--- config.mk ---
export PLATFORM = ihp-sg13g2
export DESIGN_NAME = fft_input_loader_flat
export DESIGN_NICKNAME = d
export VERILOG_FILES = /design/src/rtl/fft_pkg.sv /design/src/rtl/fft_input_loader_if.sv /design/src/rtl/fft_addr_map.sv /design/src/rtl/fft_input_loader.sv /design/src/flat_wrapper.sv
export SDC_FILE = /design/constraint.sdc
export NUM_CORES = 1
export LEC_CHECK = 0
export ABC_AREA = 1
export CORE_MARGIN = 20
export CORE_UTILIZATION = 45
export DETAILED_ROUTE_END_ITERATION = 12
export DONT_BUFFER_PORTS = 1
export GPL_ROUTABILITY_DRIVEN = 0
export GPL_TIMING_DRIVEN = 0
export PLACE_DENSITY = 0.65
export SYNTH_ARGS = -nofsm -noshare
export SYNTH_HDL_FRONTEND = slang
export SYNTH_HIERARCHICAL = 1
export SYNTH_SLANG_ARGS = --single-unit
--- constraint.sdc ---
create_clock -name i_clk -period 5 [get_ports i_clk]
set_input_delay 0.5 -clock i_clk [delete_from_list [all_inputs] [get_ports i_clk]]
set_output_delay 0.5 -clock i_clk [all_outputs]
set_load 0.01 [all_outputs]
--- src/rtl/fft_pkg.sv ---
// fft_pkg: shared constants, types and helpers for the FFT datapath.
//   N_POINTS    transform length (power of two)
//   LOG2N       index width
//   BANK_AW     address width of one ram1 bank (N_POINTS/2 words)
//   DATA_W      signed width of each real/imag component
//   SCALE_SHIFT right shift used when LOADER_SCALE_EN is defined
//   bitrev()    bit-reverses an LOG2N-bit sample index
package fft_pkg;

  localparam int N_POINTS    = 1024;
  localparam int LOG2N       = 10;
  localparam int BANK_AW     = 9;
  localparam int DATA_W      = 16;
  localparam int SCALE_SHIFT = 1;

  // Index of the final sample of a frame.
  localparam logic [LOG2N-1:0] LAST_IDX = LOG2N'(N_POINTS - 1);

  typedef logic signed [DATA_W-1:0] sample_t;
  // Element 0 is the real part, element 1 the imaginary part.
  typedef sample_t [0:1] cplx_t;

  typedef enum logic [1:0] {
    ST_IDLE = 2'd0,
    ST_LOAD = 2'd1,
    ST_DONE = 2'd2
  } state_t;

  function automatic logic [LOG2N-1:0] bitrev(input logic [LOG2N-1:0] x);
    logic [LOG2N-1:0] r;
    for (int i = 0; i < LOG2N; i++) begin
      r[i] = x[LOG2N-1-i];
    end
    return r;
  endfunction

endpackage

--- src/rtl/fft_input_loader_if.sv ---
// fft_input_loader_if: sample stream in, ram1 bank-pair write port out.
//   i_start    arm a frame load
//   i_valid    sample present on i_data
//   i_data     complex sample [real imag]
//   o_ready    loader accepts a sample this cycle
//   o_wr_en    [even odd] bank write enables
//   o_wr_addr  write address per bank
//   o_wr_data  write data per bank, [bank][real imag]
//   o_busy     frame load in progress
//   o_done     one-cycle pulse with the final write
// master: the sample source / memory side; slave: the loader.
interface fft_input_loader_if;
  import fft_pkg::*;

  logic                       i_start;
  logic                       i_valid;
  cplx_t                      i_data;
  logic                       o_ready;
  logic [1:0]                 o_wr_en;
  logic [1:0][BANK_AW-1:0]    o_wr_addr;
  cplx_t [1:0]                o_wr_data;
  logic                       o_busy;
  logic                       o_done;

  modport master (
    output i_start, i_valid, i_data,
    input  o_ready, o_wr_en, o_wr_addr, o_wr_data, o_busy, o_done
  );

  modport slave (
    input  i_start, i_valid, i_data,
    output o_ready, o_wr_en, o_wr_addr, o_wr_data, o_busy, o_done
  );

endinterface

--- src/rtl/fft_addr_map.sv ---
// fft_addr_map: maps a natural-order sample index to its ram1 location.
// The bit-reversed index selects the bank with its LSB (0 = even bank,
// 1 = odd bank) and the word with its upper bits.
//   count  natural-order sample index
//   bank   bank select
//   addr   word address within the bank
module fft_addr_map
  import fft_pkg::*;
(
  input  logic [LOG2N-1:0]   count,
  output logic               bank,
  output logic [BANK_AW-1:0] addr
);

  logic [LOG2N-1:0] rev_s;

  // Split the reversed index into bank select and bank address.
  always_comb begin
    rev_s = bitrev(count);
    bank  = rev_s[0];
    addr  = rev_s[LOG2N-1:1];
  end

endmodule

--- src/rtl/fft_input_loader.sv ---
// fft_input_loader: streaming front-end of the 1024-point FFT. Accepts
// samples over valid/ready while armed, writes each one to the ram1
// even/odd bank pair at its bit-reversed location one cycle after the
// handshake, and pulses o_done together with the final write.
//   i_clk  clock, rising edge
//   i_rst  asynchronous active-high reset
//   bus    fft_input_loader_if.slave (stream in, bank writes out)
// Build option: LOADER_SCALE_EN arithmetic-shifts each component right
// by SCALE_SHIFT before it is written; undefined writes bit-exact data.
module fft_input_loader
  import fft_pkg::*;
(
  input  logic              i_clk,
  input  logic              i_rst,
  fft_input_loader_if.slave bus
);

  state_t                  state_r;
  logic [LOG2N-1:0]        count_r;
  logic                    ready_r;
  logic                    done_r;
  logic [1:0]              wr_en_r;
  logic [1:0][BANK_AW-1:0] wr_addr_r;
  cplx_t [1:0]             wr_data_r;

  logic                    accept_s;
  logic                    bank_s;
  logic [BANK_AW-1:0]      addr_s;
  cplx_t                   data_s;

  fft_addr_map u_addr_map (
    .count (count_r),
    .bank  (bank_s),
    .addr  (addr_s)
  );

`ifdef LOADER_SCALE_EN
  // Sign-preserving shift, truncating toward -inf; no saturation needed.
  function automatic sample_t scale(input sample_t x);
    return x >>> SCALE_SHIFT;
  endfunction

  assign data_s[0] = scale(bus.i_data[0]);
  assign data_s[1] = scale(bus.i_data[1]);
`else
  assign data_s = bus.i_data;
`endif

  // ready_r mirrors state==LOAD, so the handshake never depends on i_valid.
  assign accept_s = bus.i_valid && ready_r;

  // Frame FSM, index counter and one-cycle-latency bank write registers.
  always_ff @(posedge i_clk or posedge i_rst) begin
    if (i_rst) begin
      state_r   <= ST_IDLE;
      count_r   <= {LOG2N{1'b0}};
      ready_r   <= 1'b0;
      done_r    <= 1'b0;
      wr_en_r   <= 2'b00;
      wr_addr_r <= {(2*BANK_AW){1'b0}};
      wr_data_r <= {(4*DATA_W){1'b0}};
    end else begin
      wr_en_r <= 2'b00;
      done_r  <= 1'b0;
      case (state_r)
        ST_IDLE: begin
          count_r <= {LOG2N{1'b0}};
          if (bus.i_start) begin
            state_r <= ST_LOAD;
            ready_r <= 1'b1;
          end else begin
            ready_r <= 1'b0;
          end
        end
        ST_LOAD: begin
          if (accept_s) begin
            // Only the selected bank updates; the other holds addr/data.
            wr_en_r[bank_s]   <= 1'b1;
            wr_addr_r[bank_s] <= addr_s;
            wr_data_r[bank_s] <= data_s;
            count_r           <= count_r + {{(LOG2N-1){1'b0}}, 1'b1};
            if (count_r == LAST_IDX) begin
              state_r <= ST_DONE;
              ready_r <= 1'b0;
              done_r  <= 1'b1;
            end else begin
              ready_r <= 1'b1;
            end
          end else begin
            ready_r <= 1'b1;
          end
        end
        ST_DONE: begin
          state_r <= ST_IDLE;
          count_r <= {LOG2N{1'b0}};
          ready_r <= 1'b0;
        end
        default: begin
          state_r <= ST_IDLE;
          count_r <= {LOG2N{1'b0}};
          ready_r <= 1'b0;
        end
      endcase
    end
  end

  assign bus.o_ready   = ready_r;
  assign bus.o_busy    = ready_r;
  assign bus.o_done    = done_r;
  assign bus.o_wr_en   = wr_en_r;
  assign bus.o_wr_addr = wr_addr_r;
  assign bus.o_wr_data = wr_data_r;

endmodule

--- src/flat_wrapper.sv ---
// flat-port wrapper written by rule: the top's interface ports become plain ports
module fft_input_loader_flat import fft_pkg::*;
  (i_clk, i_rst, bus_i_start, bus_i_valid, bus_i_data, bus_o_ready, bus_o_wr_en, bus_o_wr_addr, bus_o_wr_data, bus_o_busy, bus_o_done);
  fft_input_loader_if bus_i ();
  input  logic i_clk;
  input  logic i_rst;
  input wire logic [$bits(bus_i.i_start)-1:0] bus_i_start;
  input wire logic [$bits(bus_i.i_valid)-1:0] bus_i_valid;
  input wire logic [$bits(bus_i.i_data)-1:0] bus_i_data;
  output wire logic [$bits(bus_i.o_ready)-1:0] bus_o_ready;
  output wire logic [$bits(bus_i.o_wr_en)-1:0] bus_o_wr_en;
  output wire logic [$bits(bus_i.o_wr_addr)-1:0] bus_o_wr_addr;
  output wire logic [$bits(bus_i.o_wr_data)-1:0] bus_o_wr_data;
  output wire logic [$bits(bus_i.o_busy)-1:0] bus_o_busy;
  output wire logic [$bits(bus_i.o_done)-1:0] bus_o_done;
  assign bus_i.i_start = bus_i_start;
  assign bus_i.i_valid = bus_i_valid;
  assign bus_i.i_data = bus_i_data;
  assign bus_o_ready = bus_i.o_ready;
  assign bus_o_wr_en = bus_i.o_wr_en;
  assign bus_o_wr_addr = bus_i.o_wr_addr;
  assign bus_o_wr_data = bus_i.o_wr_data;
  assign bus_o_busy = bus_i.o_busy;
  assign bus_o_done = bus_i.o_done;
  fft_input_loader u_core (.i_clk(i_clk), .i_rst(i_rst), .bus(bus_i));
endmodule
==> results of run 1 <==
==> area by class of cell <==
cell class / count / share of cell area (%)
Buffer: 29 / 5.89
Clock buffer: 17 / 4.86
Clock inverter: 14 / 0.944
Inverter: 53 / 3.64
Multi-Input combinational cell: 216 / 22.0
Sequential cell: 98 / 59.5
Timing Repair Buffer: 35 / 3.15
==> flip-flops by register name, summed over array words and instances, names as in the netlist <==
name	flops
u_core/bus.o_wr_en	2
u_core/bus.o_wr_data	64
u_core/count_r	10
u_core/bus.o_wr_addr	18
u_core/state_r	2
u_core/bus.o_done	1
u_core/bus.o_busy	1
==> power breakdown <==
part / internal (mW) / total [mW] / switching [mW]
clock network: 0.250 / 0.447 / 0.196
registers: 1.16 / 1.22 / 0.0582
logic: 0.0497 / 0.118 / 0.0682
total: 1.46 / 1.78 / 0.323
==> cells by family after synthesis <==
family | count (synthesis) | synth area share [%]
compound gates | 91 | 11.2
buf+inv | 82 | 10.5
flops | 98 | 65.3
simple gates | 125 | 13.0
==> worst max-delay path, cell delays in order, from the launching register on <==
cell	delay [ps]
dfrbpq_1	230
nand2_1	190
nor2_2	160
inv_2	60
nor2b_2	80
buf_8	90
buf_1	270
buf_8	160
buf_1	180
nor2_1	70
a21oi_1	80
==> layer usage <==
layer | wire (um) | vias to the layer above | track usage [%]
Metal5 | 0 | - | 0
Metal4 | 168 | 0 | 0
Metal3 | 6130 | 41 | 10.7
Metal2 | 8130 | 1275 | 18.8
Metal1 | - | 1445 | -
==> synthesized netlist by cell type <==
| library cell | number |
|---|---|
| dfrbpq_1 | 98 |
| nor2_1 | 91 |
| a21oi_1 | 88 |
| inv_1 | 50 |
| nand2_1 | 17 |
| buf_8 | 16 |
| buf_1 | 11 |
| nand3_1 | 6 |
| nor2_2 | 4 |
| inv_2 | 3 |
| o21ai_1 | 3 |
| buf_2 | 2 |
| nor3_1 | 2 |
| nand2b_1 | 1 |
| nand3b_1 | 1 |
| nor2b_1 | 1 |
| nor2b_2 | 1 |
| nor4_1 | 1 |
==> path summary, 6_finish.rpt <==
kind                              startpoint                  endpoint  cells after the start
setup / recovery           u_core/bus.o_busy  u_core/bus.o_wr_data[54]                     10
hold / removal                 bus_i_data[3]  u_core/bus.o_wr_data[35]                      2
setup reg to reg           u_core/bus.o_busy  u_core/bus.o_wr_data[54]                     10
hold reg to reg            u_core/count_r[3]         u_core/count_r[3]                      2
max in group asynchronous              i_rst  u_core/bus.o_wr_data[19]                      5
min in group asynchronous              i_rst         u_core/count_r[9]                      3
==> metrics, run 1 <==
status=finished, violations left; failing checks=max-fanout violations; Remaining DRCs=0; Wirelength per Cell=31.2 um; first-pass GRT wire length=22100 um; overall routing resource usage=7.13%; period utilization=33.9%; yosys warns=5; clock buffer depth=2; Max FO, Critical Path=8; Placed Area=0.00760 mm^2; aggregate global routing overflow=0; type of origin of the critical path=register; # IOs=123; Layout Cells excl Fill=462; CTS tree=built; Core Area=0.0159 mm^2; CTS clk-pin slew, worst paths=40 ps; Initial Util=46.3%; WL final=14400 um; Multi-input gate area=0.00178 mm^2; routed vias=2761; PostCTS Resize Cnt=0; commonest non-fill, non-tap cell in the layout=dfrbpq_1; PnR worst setup slack=3310 ps; Inst Count DP=431; CTS root buf=buf_4; Rows=33; measured slew at the worst slew-check pin=324 ps; Clock Sinks=98; DR iter-0 viols=155; Layout Area Growth over Synthesis=9.82%; f_max=0.591 GHz; filler cell count=906; vias in the first global route=3019; max-fanout violation count=1; Hold Crit Class=in2reg; commonest non-fill, non-tap cells in the layout=dfrbpq_1, nor2_1, a21oi_1; Yosys reg bits=98; CP required=5210 ps; Worst slew margin=87.1%; largest net degree at the start of global routing=17; hold_buf cts=0; Mapped Avg Cell Area=18.6 um^2; fin area=0.00807 mm^2; r2r setup slk=3310 ps; Die W=168 um; RSZ-0062 raised after global routing=false; Pleak=531 nW; Worst Skew=2.23 ps; H-tree levels=4; Max-cap violations=0; final hold violations=0; number of CTS-inserted buffers=17; Period minus WS final=1690 ps; Power Density=221 mW/mm^2; WS Path Type=reg2reg; Worst VDD drop=1.34 mV; dpl hpwl=11500 um; Sum Neg Setup Slack=0 ps; drt via density=5.98; 1st-pass router iterations=4; Setup Buffers After CTS=0; clock latency on the worst-skew pair=330 ps; cell taking the most area after synthesis=dfrbpq_1; Buffers on Ports=0; Synth cell types=18; final core utilization=50.9%; Final #Nets=486; WP data arrival=1900 ps; synthesized cell area=0.00735 mm^2; ant diodes=0; sequential-to-total area share from yosys stat=65.3%; pre-CTS setup slack=3070 ps; hold_ws=280 ps; initial antenna violation count=0; Die ar.=0.0282 mm^2; Total Power=1.78 mW; crit end category=register; Syn Nets=432; ANT nets after route=0; Setup violations, final=0; share of the synthesized area in the top cell type=65.3%; Reg area=0.00480 mm^2; die span in y=168 um; Tapcell Cnt=0; share of cells above drive strength 1=9.31%; Synth area leaders=dfrbpq_1, a21oi_1, nor2_1, buf_8, inv_1; max-slew violation count=0; Cells after Synth=396
Note: power is estimated with default switching activity, not from simulation.
==> run 2, diff against run 1 <==
==> constraint.sdc (replaced) <==
create_clock -name i_clk -period 1.6 [get_ports i_clk]
set_input_delay 0.16 -clock i_clk [delete_from_list [all_inputs] [get_ports i_clk]]
set_output_delay 0.16 -clock i_clk [all_outputs]
set_load 0.01 [all_outputs]
==> run 2 against run 1 <==
Against the previous run:
- the run still ends with max-fanout violations unresolved
- wire length grew 6.1%
- flip-flop and latch count unchanged
- via count rose by 7.7%
- power rose to 3.2 times the previous value
- global-route usage is 0.50 points higher
- clock skew up 0.54 ps
==> metrics, run 2 (synthesized netlist as in run 1, its figures left out) <==
Period minus WS final=1490 ps (-200 ps); Die W=168 um (unchanged); ant diodes=0 (unchanged); DR iter-0 viols=147 (-5.2%); Inst Count DP=430 (-0.23%); Sum Neg Setup Slack=0 ps (unchanged); Metal3 routed WL=6400 um (+4.5%); ANT nets after route=0 (unchanged); die span in y=168 um (unchanged); vias in the first global route=3201 (+6.0%); f_max=0.670 GHz (+13%); share of cells above drive strength 1=10.7% (+1.4 points); Setup violations, final=0 (unchanged); Total Power=5.63 mW (+220%); dpl hpwl=11600 um (+0.35%); Clock Sinks=98 (unchanged); highest metal used=Metal4; Critical Path Max Stage Delay=190 ps (-80 ps); WS Path Type=reg2reg; Pleak=516 nW (-2.7%); Buffers on Ports=0 (unchanged); Die ar.=0.0282 mm^2 (unchanged); CTS tree=built; Reg area=0.00480 mm^2 (unchanged); routed vias=2974 (+7.7%); period utilization=93.3% (+59 points); Rows=33 (unchanged); r2r setup slk=110 ps (-3200 ps); measured slew at the worst slew-check pin=244 ps (-79.3 ps); failing checks=max-fanout violations; RSZ-0062 raised after global routing=false; commonest non-fill, non-tap cells in the layout=dfrbpq_1, nor2_1, a21oi_1; slowest cell on the critical path=buf_1; Worst VDD drop=5.03 mV (+270%); R2R Path Start=u_core/state_r[0]; Initial Util=46.3% (unchanged); WL final=15300 um (+6.1%); Largest register FFs=64 (unchanged); # IOs=123 (unchanged); overall routing resource usage=7.63% (+0.50 points); Power Density=653 mW/mm^2 (+200%); CP required=1820 ps (-3390 ps); first-pass GRT wire length=23600 um (+6.6%); Metal4 routed WL=351 um (+110%); Remaining DRCs=0 (unchanged); Layout Cells excl Fill=494 (+6.9%); Worst slew margin=90.3% (+3.2 points); WP data arrival=1710 ps (-190 ps); H-tree levels=4 (unchanged); number of CTS-inserted buffers=17 (unchanged); HP Start=bus_i_valid; crit end category=register; max-slew violation count=0 (unchanged); final core utilization=54.4% (+3.5 points); max-fanout violation count=1 (unchanged); clock latency on the worst-skew pair=340 ps (about the same); drt via density=6.02 (+0.74%); Multi-input gate area=0.00178 mm^2 (+0.20%); Layout Area Growth over Synthesis=17.4%; hold_ws=46.9 ps (-233 ps); Max-cap violations=0 (unchanged); crit-path cells=inv_2, nor2_2, inv_2, nor2_2, inv_2, nor2_2, buf_8, buf_2, buf_8, buf_1, a21oi_1; aggregate global routing overflow=0 (unchanged); Tapcell Cnt=0 (unchanged); Wirelength per Cell=31.0 um (-0.80%); CTS clk-pin slew, worst paths=40 ps (about the same); final hold violations=0 (unchanged); Crit. Startpoint=u_core/state_r[0]; 1st-pass router iterations=4 (unchanged); largest net degree at the start of global routing=17 (unchanged); commonest non-fill, non-tap cell in the layout=dfrbpq_1; Max FO, Critical Path=8 (unchanged); Worst Skew=2.77 ps (+0.543 ps); Hold Crit Class=in2reg; routed length on Metal2=8550 um (+5.1%); filler cell count=838 (-7.5%); Core Area=0.0159 mm^2 (unchanged); status=finished, violations left; initial antenna violation count=0 (unchanged); clock buffer depth=2 (unchanged); type of origin of the critical path=register; Final #Nets=518 (+6.6%); CTS root buf=buf_4
## run 2: cell count changes in the layout (fill, tap and decap cells not counted)
| cell | change |
|---|---|
| dlygate4sd3_1 | +33 |
| inv_2 | +1 |
| inv_1 | -1 |
| buf_2 | +7 |
| nand2_2 | +1 |
| nand2_1 | -1 |
| buf_1 | -9 |
| buf_4 | +1 |
## run 2: report_power, final
part           internal [mW]  switching [mW]
combinational          0.200           0.226
sequential              3.62           0.190
clock                  0.782           0.617
## run 2: critical path: cells and delay by family (launching register included)
family / cells / cell delay (ps)
DFF: 1 / 180
buffers and inverters: 7 / 760
AOI/OAI and AO/OA: 1 / 120
and+or+nand+nor: 3 / 300
## run 2: final timing paths
kind                       depth (start not counted)                       end
setup / recovery                                  11   u_core/bus.o_wr_data[0]
hold / removal                                     4         u_core/count_r[8]
setup reg to reg                                  11   u_core/bus.o_wr_data[0]
hold reg to reg                                    2         u_core/count_r[3]
max in group asynchronous                          4   u_core/bus.o_wr_data[0]
min in group asynchronous                          2  u_core/bus.o_wr_data[59]
## run 2: per-layer routing
layer,GRT usage [%],vias up
Metal5,0,-
Metal2,20.1,1410
Metal3,11.2,55
Metal4,0.356,0
Metal1,-,1509
## run 2: through the flow
| step | setup slack [ps] | area, um^2 |
|---|---|---|
| after floorplan | 376 | 7350 |
| after global placement | 73.6 | 7350 |
| after detailed placement | -99.4 | 7600 |
| after CTS | 23.8 | 8610 |
| after global routing | 8.57 | 8630 |
| final | 107 | 8630 |
## run 2: final cells by class
type / count / area share (%)
inverter: 53 / 3.43
clock buffer: 17 / 4.54
multi-input combinational: 216 / 20.7
sequential: 98 / 55.6
clock inverter: 14 / 0.883
timing repair buffer: 67 / 9.34
buffer: 29 / 5.51
## run 2: repair_timing
action                                 4_1_cts  5_1_grt
setup buffers                                0        0
setup endpoints to repair                   66       66
hold buffers                                33        0
endpoints found under the hold margin       66        0
resized for setup                            2        8
